File: src/rtl/mem_arbiter.sv
// mem_arbiter: shares one backing-memory port between icache refill and
// dcache refill/writeback. One line transfer in flight at a time.
// Optional feature: define MEM_ARB_ROUND_ROBIN_EN for round-robin tie
// breaking; otherwise dcache wins ties (fixed priority).
module mem_arbiter #(
    parameter int unsigned ADDR_W = 32,
    parameter int unsigned DATA_W = 32,
    parameter int unsigned BEATS  = 4
) (
    input  logic              clk,
    input  logic              reset,
    input  logic              ic_req_valid,
    input  logic [ADDR_W-1:0] ic_req_addr,
    output logic              ic_req_ready,
    output logic              ic_resp_valid,
    input  logic              dc_req_valid,
    input  logic              dc_req_rw,
    input  logic [ADDR_W-1:0] dc_req_addr,
    output logic              dc_req_ready,
    input  logic              dc_wdata_valid,
    input  logic [DATA_W-1:0] dc_wdata,
    output logic              dc_wdata_ready,
    output logic              dc_resp_valid,
    output logic [DATA_W-1:0] resp_data,
    output logic              mem_req_valid,
    output logic              mem_req_rw,
    output logic [ADDR_W-1:0] mem_req_addr,
    input  logic              mem_req_ready,
    output logic              mem_wdata_valid,
    output logic [DATA_W-1:0] mem_wdata,
    input  logic              mem_wdata_ready,
    input  logic              mem_resp_valid,
    input  logic [DATA_W-1:0] mem_resp_data
);

    localparam int unsigned CNT_W = $clog2(BEATS);
    localparam logic [CNT_W-1:0] LAST_BEAT = CNT_W'(BEATS - 1);

    typedef enum logic [1:0] {
        IDLE  = 2'd0,
        ADDR  = 2'd1,
        WDATA = 2'd2,
        RDATA = 2'd3
    } state_t;

    state_t            state_q, state_d;
    logic [CNT_W-1:0]  cnt_q, cnt_d;
    logic [ADDR_W-1:0] addr_q, addr_d;
    logic              rw_q, rw_d;
    logic              owner_q, owner_d;   // 1 = dcache owns the transfer
    logic              grant_dc, grant_ic;

`ifdef MEM_ARB_ROUND_ROBIN_EN
    logic              last_q, last_d;     // 1 = dcache was granted last
`endif

    // Winner selection among pending requests (only acted on in IDLE)
    always_comb begin
        grant_dc = 1'b0;
        grant_ic = 1'b0;
        if (ic_req_valid && dc_req_valid) begin
`ifdef MEM_ARB_ROUND_ROBIN_EN
            grant_dc = ~last_q;
`else
            grant_dc = 1'b1;
`endif
            grant_ic = ~grant_dc;
        end else begin
            grant_dc = dc_req_valid;
            grant_ic = ic_req_valid;
        end
    end

    // Data buses are pure pass-through; qualifiers below gate their meaning
    assign resp_data    = mem_resp_data;
    assign mem_wdata    = dc_wdata;
    assign mem_req_addr = addr_q;
    assign mem_req_rw   = rw_q;

    // Next-state and handshake steering; all strobes forced low while in reset
    always_comb begin
        state_d         = state_q;
        cnt_d           = cnt_q;
        addr_d          = addr_q;
        rw_d            = rw_q;
        owner_d         = owner_q;
`ifdef MEM_ARB_ROUND_ROBIN_EN
        last_d          = last_q;
`endif
        ic_req_ready    = 1'b0;
        dc_req_ready    = 1'b0;
        ic_resp_valid   = 1'b0;
        dc_resp_valid   = 1'b0;
        dc_wdata_ready  = 1'b0;
        mem_req_valid   = 1'b0;
        mem_wdata_valid = 1'b0;

        if (reset) begin
            unique case (state_q)
                IDLE: begin
                    ic_req_ready = grant_ic;
                    dc_req_ready = grant_dc;
                    if (grant_ic || grant_dc) begin
                        addr_d  = grant_dc ? dc_req_addr : ic_req_addr;
                        rw_d    = grant_dc & dc_req_rw;
                        owner_d = grant_dc;
`ifdef MEM_ARB_ROUND_ROBIN_EN
                        last_d  = grant_dc;
`endif
                        state_d = ADDR;
                    end
                end
                ADDR: begin
                    mem_req_valid = 1'b1;
                    if (mem_req_ready) begin
                        cnt_d   = '0;
                        state_d = rw_q ? WDATA : RDATA;
                    end
                end
                WDATA: begin
                    mem_wdata_valid = dc_wdata_valid;
                    dc_wdata_ready  = mem_wdata_ready;
                    if (dc_wdata_valid && mem_wdata_ready) begin
                        cnt_d = cnt_q + CNT_W'(1);
                        if (cnt_q == LAST_BEAT) begin
                            state_d = IDLE;
                        end
                    end
                end
                RDATA: begin
                    ic_resp_valid = mem_resp_valid & ~owner_q;
                    dc_resp_valid = mem_resp_valid & owner_q;
                    if (mem_resp_valid) begin
                        cnt_d = cnt_q + CNT_W'(1);
                        if (cnt_q == LAST_BEAT) begin
                            state_d = IDLE;
                        end
                    end
                end
                default: state_d = IDLE;
            endcase
        end
    end

    // State and transaction registers with synchronous active-low reset
    always_ff @(posedge clk) begin
        if (!reset) begin
            state_q <= IDLE;
            cnt_q   <= '0;
            addr_q  <= '0;
            rw_q    <= 1'b0;
            owner_q <= 1'b0;
`ifdef MEM_ARB_ROUND_ROBIN_EN
            last_q  <= 1'b0;
`endif
        end else begin
            state_q <= state_d;
            cnt_q   <= cnt_d;
            addr_q  <= addr_d;
            rw_q    <= rw_d;
            owner_q <= owner_d;
`ifdef MEM_ARB_ROUND_ROBIN_EN
            last_q  <= last_d;
`endif
        end
    end

endmodule

File: config.mk
export PLATFORM = asap7
export DESIGN_NAME = mem_arbiter
export DESIGN_NICKNAME = d
export VERILOG_FILES = /design/src/rtl/mem_arbiter.sv
export SDC_FILE = /design/constraint.sdc
export NUM_CORES = 1
export LEC_CHECK = 0
export ABC_AREA = 1
export BUFFER_PORTS_ARGS = -buffer_cell BUFx4_ASAP7_75t_R
export CORE_MARGIN = 1.2
export CORE_UTILIZATION = 40
export CORNER = BC
export CTS_BUF_LIST = BUFx4_ASAP7_75t_R BUFx8_ASAP7_75t_R BUFx16f_ASAP7_75t_R
export CTS_CLUSTER_DIAMETER = 8
export CTS_CLUSTER_SIZE = 28
export DETAILED_ROUTE_END_ITERATION = 16
export PLACE_DENSITY = 0.81
export SKIP_CTS_REPAIR_TIMING = 1
export SLEW_MARGIN = 15
export SYNTH_ARGS = -nofsm -noshare
export SYNTH_HDL_FRONTEND = slang
export SYNTH_SLANG_ARGS = --single-unit
File: constraint.sdc
# times in ps, capacitances in fF
create_clock -name clk -period 210 [get_ports clk]
set_clock_uncertainty 10 [all_clocks]
set_input_delay 63 -clock clk [delete_from_list [all_inputs] [get_ports clk]]
set_output_delay 63 -clock clk [all_outputs]
set_load 10 [all_outputs]
==> flow_metrics.env, run 1 <==
export IMPL_status="complete, but fails checks"
export IMPL_failed_checks="setup timing"
export IMPL_worst_path_largest_cell_delay_ps=45
export IMPL_synthTopCellsByCount="78 x BUFx2, 42 x INVx1, 38 x DFFHQNx1, 36 x AND2x2, 35 x NAND2x1"
export IMPL_p_leak_nw=31.16
export IMPL_grt_pass1_wl_um=1251
export IMPL_dr_pass1_iters=2
export IMPL_min_from="dc_req_rw"
export IMPL_worst_ep_required_time_ps=137
export IMPL_io_pins=241
export IMPL_post_route_drc_count=0
export IMPL_yosysUniqueCellTypes=23
export IMPL_die_area_um2=142.7
export IMPL_worstSetupPathType="flip-flop to output port"
export IMPL_synth_cells=337
export IMPL_hp_class="input port to flip-flop"
export IMPL_tightest_slew_ps=63.63
export IMPL_yosysSeqAreaShare_pct=30.41
export IMPL_crit_slowest_cell="DFFHQNx1"
export IMPL_slew_viol_final=0
export IMPL_place_ws_ps=-14.04
export IMPL_htreeDepth=2
export IMPL_synth_most_common_cell="BUFx2"
export IMPL_place_gp_congestion=0.5439
export IMPL_crit_reg2reg_launch="state_q[1]"
export IMPL_clk_latency_ps=41
export IMPL_max_slew_margin_pct=80.12
export IMPL_layout_drive_gt1_share_pct=56.60
export IMPL_hpwlAfterDp_um=661.8
export IMPL_syn_cell_area_um2=36.44
export IMPL_hold_end="mem_req_rw"
export IMPL_wl_per_cell_um=1.736
export IMPL_period_share_pct=112.8
export IMPL_diodes=0
export IMPL_hold_depth=2
export IMPL_ant_nets=0
export IMPL_path_cells="BUFx6f > NAND2x2 > NOR2x1 > AND2x2 > BUFx6f"
export IMPL_ys_warnings_count=1
export IMPL_synth_area_per_cell_um2=0.1081
export IMPL_maxCapViolCount=0
export IMPL_grt_max_degree=33
export IMPL_setup_ws_ps=-26.91
export IMPL_core_um2=86.75
export IMPL_worst_setup_path_start_kind="flip-flop"
export IMPL_cp_num_buf_inv=2
export IMPL_cts_tree="built"
export IMPL_fillCellCount=480
export IMPL_vias_per_cell=6.050
export IMPL_die_h_um=11.94
export IMPL_grt_pass1_vias=2777
export IMPL_worstPathMaxFanout=5
export IMPL_layout_nets=531
export IMPL_clkPwrFrac_pct=8.8
export IMPL_clock_sinks=38
export IMPL_netlist_top_cells_area="DFFHQNx1 30%, BUFx2 16%, OA211x2 10%"
export IMPL_syn_nets=474
export IMPL_grt_usage_pct=6.791
export IMPL_crit_reg2reg_capture="mem_req_addr[17]"
export IMPL_cts_clk_slew_worst_paths_ps=17
export IMPL_synth_top_area_cell="DFFHQNx1"
export IMPL_drt_iter0_drc=48
export IMPL_r2r_slack_ps=26
export IMPL_cts_buffer_depth=2
export IMPL_cts_root_buf="BUFx4"
export IMPL_critPathTopFamily="flip-flops"
export IMPL_overflow=0
export IMPL_share_seq_of_total_power_pct=29.1
export IMPL_ir_worst_vdd_uv=9925
export IMPL_hold_ws_ps=32.16
export IMPL_synthFlopType="DFFHQNx1"
export IMPL_vias=2795
export IMPL_intPower_mw=0.9362
export IMPL_fmax_mhz=4221
export IMPL_arrival_ps=164
export IMPL_synth_seq_cells=38
export IMPL_initial_core_util_pct=42.00
export IMPL_yosysTopAreaCellShare_pct=30.41
export IMPL_p_sw_share_pct=45.24
export IMPL_numCtsBuffers=5
export IMPL_row_count=34
export IMPL_powerDensity_mw_per_mm2=36560
export IMPL_cp_end_kind="output port"
export IMPL_hold_viol=0
export IMPL_setup_viol=7
export IMPL_rr_worst_depth=8
export IMPL_die_x_um=11.94
export IMPL_comb_power_share_pct=62.1
export IMPL_min_period_ps=236.9
export IMPL_power_switching_mw=0.7733
export IMPL_rsz0062_at_grt="yes"
export IMPL_crit_top_cell="BUFx6f"
export IMPL_synth_async_reset_ratio_pct=0
export IMPL_areaGrowthSynthToFinish_pct=28.33
export IMPL_multi_input_area_um2=17.07
export IMPL_seqCellArea_um2=11.08
export IMPL_portBuffers=112
export IMPL_wirelength_um=802
-- placed cells by master, fill, tap and decap left out, types with 6 or more instances in the layout --
master / instances
INVx1: 39
BUFx4: 110
BUFx6f: 9
AND2x2: 36
AO21x1: 34
OA211x2: 32
NAND2x1: 35
DFFHQNx1: 38
INVx2: 6
BUFx3: 19
NOR2x1: 8
-- layer usage --
layer	part of all wire, %	wire (um)	GRT usage [%]
M2	34	271	13.15
M7	0	0	0
M3	39	313	11.73
M6	1.1	9	1.081
M5	11	89	3.989
M4	15	118	4.293
-- stage by stage --
stage          setup TNS [ps]  std cells  utilization [%]  instance area, um^2  power [mW]
4_1_cts                -214.7        456            52.77                45.78       1.687
6_report               -162.3        462            53.90                46.76       1.710
3_5_place_dp           -84.67        449            52.05                45.15       1.542
5_1_grt                -200.1        462            53.90                46.76       1.765
3_3_place_gp           -78.82        449            52.05                45.15       1.536
2_1_floorplan               0        337                -                36.84       1.416
-- layout make-up --
cell class                      count  share of cell area (%)
Inverter                           44                   4.365
Clock buffer                        5                   1.091
Multi-Input combinational cell    171                   36.51
Timing Repair Buffer              134                   29.84
Sequential cell                    38                   23.70
Clock inverter                      2                  0.2495
Tap cell                           68                   4.241
-- power by group through the flow --
stage | clock (mW) | combinational, mW | sequential, mW
CTS | 0.152 | 1.04 | 0.500
finish | 0.150 | 1.06 | 0.498
global placement | 0 | 1.03 | 0.509
floorplan | 0 | 0.914 | 0.502
detailed placement | 0 | 1.03 | 0.510
global route | 0.161 | 1.10 | 0.504
-- worst register-to-register path, stage delays in order (launching register included) --
cell      delay (ps)
DFFHQNx1          45
BUFx6f            19
NAND2x2           11
BUFx3             18
NOR2x2            10
INVx2             10
BUFx6f            24
NAND2x1           12
OA211x2           26
-- cell families after synthesis --
kind of cell,share of synthesized area (%)
compound gates,21.57
buf+inv,23.37
flops,30.41
simple gates,24.65
-- flip-flops by register name (all words and copies together) (netlist names) --
name,flops
cnt_q,2
owner_q,1
mem_req_addr,32
state_q,2
mem_req_rw,1
-- worst max-delay path by stage --
stage	from	endpoint	slack, ps	depth (start not counted)
after floorplan	dc_req_valid	ic_req_ready	0.5	4
after global placement	reset	mem_wdata_valid	-13	4
after detailed placement	reset	dc_wdata_ready	-14	4
after CTS	state_q[1]	dc_wdata_ready	-39	5
after global routing	state_q[1]	ic_req_ready	-32	5
final	state_q[1]	dc_req_ready	-27	5
Power figures use the tool's default switching activity.
==> run 2, diff against run 1 <==
BUFFER_PORTS_ARGS = -buffer_cell BUFx2_ASAP7_75t_R   (was -buffer_cell BUFx4_ASAP7_75t_R)
CAP_MARGIN = 5   (was not set)
PLACE_DENSITY = 0.92   (was 0.81)
==> run 2 against run 1 <==
  * The flow still finishes with violations (setup timing)
  * First-iteration DRC count is 17% higher
  * Die area stayed put
  * Total power is 1.4% lower
  * Core utilization is 3.3 points lower
  * Final area is 6.0% lower
  * Fmax is 0.10% lower
  * Cell count is 0.22% higher
  * Critical path type unchanged
  * Sequential cell count stayed put
==> flow_metrics.env, run 2 (synthesis results as in run 1) <==
export IMPL_status="complete, but fails checks"
export IMPL_failed_checks="setup timing"
export IMPL_max_slew_margin_pct=74.86
export IMPL_largest_reg_flops=32
export IMPL_die_h_um=11.94
export IMPL_crit_top_cell="BUFx6f"
export IMPL_ant_nets=0
export IMPL_setup_ws_ps=-27.15
export IMPL_io_pins=241
export IMPL_hp_class="input port to flip-flop"
export IMPL_path_cells="BUFx6f > NAND2x2 > NOR2x2 > AND2x2 > BUFx6f"
export IMPL_fmax_mhz=4217
export IMPL_m3_length_um=351
export IMPL_grt_max_degree=33
export IMPL_final_common_cell="BUFx2"
export IMPL_initial_core_util_pct=42.00
export IMPL_die_x_um=11.94
export IMPL_cp_end_kind="output port"
export IMPL_htreeDepth=2
export IMPL_diodes=0
export IMPL_hold_viol=0
export IMPL_clock_sinks=38
export IMPL_critPathTopFamily="flip-flops"
export IMPL_core_um2=86.75
export IMPL_cts_tree="built"
export IMPL_final_area_um2=43.93
export IMPL_cts_root_buf="BUFx4"
export IMPL_final_cell_mix="105 x BUFx2, 39 x INVx1, 37 x DFFHQNx1, 36 x AND2x2, 35 x NAND2x1"
export IMPL_worstSetupPathType="flip-flop to output port"
export IMPL_vias=2792
export IMPL_hpwlAfterDp_um=662.1
export IMPL_p_leak_nw=27.99
export IMPL_worstSetupStartpoint="state_q[1]"
export IMPL_overflow=0
export IMPL_row_count=34
export IMPL_hold_ws_ps=26.89
export IMPL_layout_nets=531
export IMPL_grt_pass1_vias=2916
export IMPL_worstPathMaxFanout=5
export IMPL_top_layer_used="M6"
export IMPL_dr_pass1_iters=3
export IMPL_power_total_mw=1.686
export IMPL_tightest_slew_ps=80.45
export IMPL_min_period_ps=237.2
export IMPL_cts_buffer_depth=2
export IMPL_min_from="dc_req_rw"
export IMPL_crit_slowest_cell="DFFHQNx1"
export IMPL_worst_path_largest_cell_delay_ps=45
export IMPL_period_share_pct=112.9
export IMPL_ir_worst_vdd_uv=8246
export IMPL_arrival_ps=164
export IMPL_vias_per_cell=6.030
export IMPL_wl_per_cell_um=1.782
export IMPL_crit_reg2reg_launch="state_q[1]"
export IMPL_wirelength_um=825
export IMPL_worst_setup_path_start_kind="flip-flop"
export IMPL_rsz0062_at_grt="yes"
export IMPL_final_util_pct=50.64
export IMPL_wl_m4_um=98
export IMPL_cts_clk_slew_worst_paths_ps=17
export IMPL_layout_drive_gt1_share_pct=57.22
export IMPL_post_route_drc_count=0
export IMPL_placed_cells=450
export IMPL_die_area_um2=142.7
export IMPL_clk_latency_ps=41
export IMPL_finalNonFillerCells=463
export IMPL_place_gp_congestion=0.5240
export IMPL_post_dp_cell_area_um2=42.03
export IMPL_portBuffers=112
export IMPL_setup_viol=7
export IMPL_areaGrowthSynthToFinish_pct=20.57
export IMPL_drt_m2_wl_um=276
export IMPL_slew_viol_final=0
export IMPL_numCtsBuffers=5
export IMPL_grt_usage_pct=6.863
export IMPL_cp_num_buf_inv=2
export IMPL_maxCapViolCount=0
export IMPL_powerDensity_mw_per_mm2=38380
export IMPL_drt_iter0_drc=56
export IMPL_grt_pass1_wl_um=1275
export IMPL_worst_ep_required_time_ps=137
[run 2: per-stage QoR]
stage               setup TNS (ps)  setup slack [ps]
finish                      -167.2            -27.15
global route                -202.5            -32.33
CTS                         -257.6            -40.09
detailed placement          -73.86            -14.70
global placement            -68.20            -13.91
floorplan                        0            0.4869
[run 2: routing by layer]
metal / GRT usage [%] / vias to the layer above
M7: 0 / -
M6: 1.351 / 0
M5: 3.842 / 48
M4: 3.807 / 124
M3: 13.02 / 189
M2: 12.42 / 1309
M1: - / 1122
[run 2: layout make-up]
cell class	instances	area, um^2
Timing Repair Buffer	134	10.83
Fill cell	434	42.82
Clock buffer	7	0.7873
Multi-Input combinational cell	171	17.13
Sequential cell	38	11.10
Tap cell	68	1.983
Inverter	44	2.041
Clock inverter	1	0.05832
[run 2: worst reg2reg max path, delay by kind of cell (launching register included)]
kind | cells | stage delay (ps)
flops | 1 | 45
compound gates | 2 | 22
buf+inv | 4 | 68
simple gates | 3 | 45
[run 2: worst paths after layout]
path / endpoint / slack, ps / depth (start not counted)
min: mem_req_rw / 27 / 2
min reg2reg: cnt_q[1] / 40 / 3
max: dc_req_ready / -27 / 5
max reg2reg: state_q[0] / 20 / 9
[run 2: power by group]
part | switching (mW) | internal, mW
clock network | 0.0892 | 0.0911
registers | 0.0714 | 0.435
logic | 0.624 | 0.375
total | 0.785 | 0.901
==> run 3, diff against run 2 <==
ABC_AREA = not set   (was 1)
CORE_ASPECT_RATIO = 0.5   (was not set)
PLACE_DENSITY = 0.93   (was 0.92)
==> run 3 against run 2 <==
  * The run still ends with setup timing unresolved
  * Final area fell by 6.6%
  * Clock power rose by 12%
  * Critical path depth fell by 1
  * Count of clock-buffer cells in the layout did not move
  * Total power fell by 0.66%
  * Synthesized cell count fell by 4.2%
  * Wire length fell by 6.5%
  * Worst hold slack got worse by 4.5 ps
  * Register-to-register slack improved by 8 ps
  * Via count fell by 0.39%
  * Fmax rose by 0.95%
  * Largest cell class unchanged
==> flow_metrics.env, run 3 <==
export IMPL_slew_viol_final=0
export IMPL_comb_power_share_pct=57.3
export IMPL_cts_buffer_depth=2
export IMPL_synthFlopType="DFFHQNx1"
export IMPL_diodes=0
export IMPL_areaGrowthSynthToFinish_pct=17.34
export IMPL_core_um2=81.82
export IMPL_largest_reg_flops=32
export IMPL_place_ws_ps=-17.03
export IMPL_initial_core_util_pct=42.75
export IMPL_hold_depth=2
export IMPL_synth_top_area_cell="DFFHQNx1"
export IMPL_share_seq_of_total_power_pct=30.7
export IMPL_vias_per_cell=6.606
export IMPL_fmax_mhz=4257
export IMPL_hp_class="input port to flip-flop"
export IMPL_maxCapViolCount=0
export IMPL_rsz0062_at_grt="yes"
export IMPL_powerDensity_mw_per_mm2=40810
export IMPL_ys_warnings_count=1
export IMPL_io_pins=241
export IMPL_setup_viol=7
export IMPL_arrival_ps=162
export IMPL_failed_checks="setup timing"
export IMPL_clk_latency_ps=41
export IMPL_tightest_slew_ps=58.99
export IMPL_syn_cell_area_um2=34.98
export IMPL_grt_usage_pct=6.379
export IMPL_netlist_top_cells_area="DFFHQNx1 32%, BUFx2 16%, OA211x2 12%"
export IMPL_worstPathMaxFanout=4
export IMPL_final_area_um2=41.04
export IMPL_wirelength_um=771
export IMPL_layout_nets=512
export IMPL_ant_nets=0
export IMPL_post_route_drc_count=0
export IMPL_power_switching_mw=0.7550
export IMPL_max_slew_margin_pct=81.57
export IMPL_hold_viol=0
export IMPL_worst_ep_required_time_ps=137
export IMPL_synthTopCellsByCount="75 x BUFx2, 38 x DFFHQNx1, 37 x INVx1, 37 x OA211x2, 36 x AO21x1"
export IMPL_tns_ps=-136.3
export IMPL_grt_max_degree=33
export IMPL_clock_sinks=38
export IMPL_cts_root_buf="BUFx4"
export IMPL_row_count=23
export IMPL_status="complete, but fails checks"
export IMPL_drt_iter0_drc=70
export IMPL_grt_pass1_wl_um=1159
export IMPL_cp_end_kind="output port"
export IMPL_period_share_pct=111.9
export IMPL_yosysSeqAreaShare_pct=31.68
export IMPL_intPower_mw=0.9200
export IMPL_place_gp_congestion=0.5597
export IMPL_vias=2781
export IMPL_clkPwrFrac_pct=12.0
export IMPL_die_h_um=9.012
export IMPL_htreeDepth=2
export IMPL_numCtsBuffers=5
export IMPL_synth_area_per_cell_um2=0.1083
export IMPL_worstSetupPathType="flip-flop to output port"
export IMPL_portBuffers=112
export IMPL_layout_drive_gt1_share_pct=57.87
export IMPL_wl_m4_um=50
export IMPL_p_sw_share_pct=45.07
export IMPL_hpwlAfterDp_um=617.1
export IMPL_wl_per_cell_um=1.831
export IMPL_yosysUniqueCellTypes=21
export IMPL_p_leak_nw=26.62
export IMPL_cts_tree="built"
export IMPL_m3_length_um=362
export IMPL_post_dp_cell_area_um2=39.05
export IMPL_drt_m2_wl_um=240
export IMPL_placed_cells=407
export IMPL_ir_worst_vdd_uv=11350
export IMPL_synth_seq_cells=38
export IMPL_overflow=0
export IMPL_die_x_um=15.62
export IMPL_worst_setup_path_start_kind="flip-flop"
export IMPL_final_common_cell="BUFx2"
export IMPL_final_cell_mix="105 x BUFx2, 38 x DFFHQNx1, 37 x OA211x2, 36 x INVx1, 36 x AO21x1"
export IMPL_rr_worst_depth=6
export IMPL_setup_ws_ps=-24.93
export IMPL_min_period_ps=234.9
export IMPL_syn_nets=460
export IMPL_synth_most_common_cell="BUFx2"
export IMPL_synth_cells=323
export IMPL_synth_async_reset_ratio_pct=0
export IMPL_cts_clk_slew_worst_paths_ps=18
export IMPL_yosysTopAreaCellShare_pct=31.68
export IMPL_finalNonFillerCells=421
export IMPL_die_area_um2=140.8
export IMPL_dr_pass1_iters=4
export IMPL_grt_pass1_vias=2694
## run 3: cell types whose count changed after synthesis, moves of 4 or more
cell and change:
OA211x2 +5, INVx1 -5, NOR2x1 -9, NAND3x1 -4
## run 3: layout make-up
type | count | area (um^2)
inverters | 39 | 1.750
flip-flops and latches | 38 | 11.08
fillers | 395 | 40.78
repair buffers | 129 | 10.22
well taps | 46 | 1.341
clock buffers | 7 | 0.9331
multi-input cells | 162 | 15.72
## run 3: worst paths after layout
kind / start / to / slack (ps)
worst max-delay path: state_q[0] / ic_resp_valid / -25
worst min-delay path: dc_req_rw / mem_req_rw / 22
worst max register to register: state_q[0] / mem_req_addr[2] / 28
worst min register to register: owner_q / owner_q / 41
## run 3: metrics by stage
step / power, mW / utilization, % / hold slack (ps)
2_1_floorplan: 1.409 / - / 36.98
3_3_place_gp: 1.436 / 47.72 / 40.40
3_5_place_dp: 1.443 / 47.72 / 39.57
4_1_cts: 1.639 / 48.86 / 22.10
5_1_grt: 1.725 / 50.16 / 21.28
6_report: 1.675 / 50.16 / 22.43
## run 3: cell families (layout without fill, tap and decap cells)
family / count (synthesis) / in the layout / synth area share, %
and+or+nand+nor: 82 / 82 / 20.80
AOI/OAI and AO/OA: 80 / 80 / 23.59
buffers and inverters: 123 / 175 / 23.93
DFF: 38 / 38 / 31.68
## run 3: power groups by stage
| stage | clock, mW | sequential [mW] | combinational, mW |
|---|---|---|---|
| finish | 0.201 | 0.515 | 0.959 |
| global route | 0.211 | 0.521 | 0.993 |
| CTS | 0.203 | 0.515 | 0.920 |
| detailed placement | 0 | 0.525 | 0.918 |
| global placement | 0 | 0.525 | 0.912 |
| floorplan | 0 | 0.515 | 0.895 |
## run 3: critical path: stages (launching register included)
cell and delay [ps]:
DFFHQNx1 46, INVx2 14, AND2x4 16, AND4x1 25
BUFx6f 18
## run 3: layer usage
metal	GRT usage, %	vias up
M1	-	1085
M2	11.05	1289
M3	12.88	218
M4	1.834	187
M5	5.930	2
M6	0.04369	0
M7	0	-
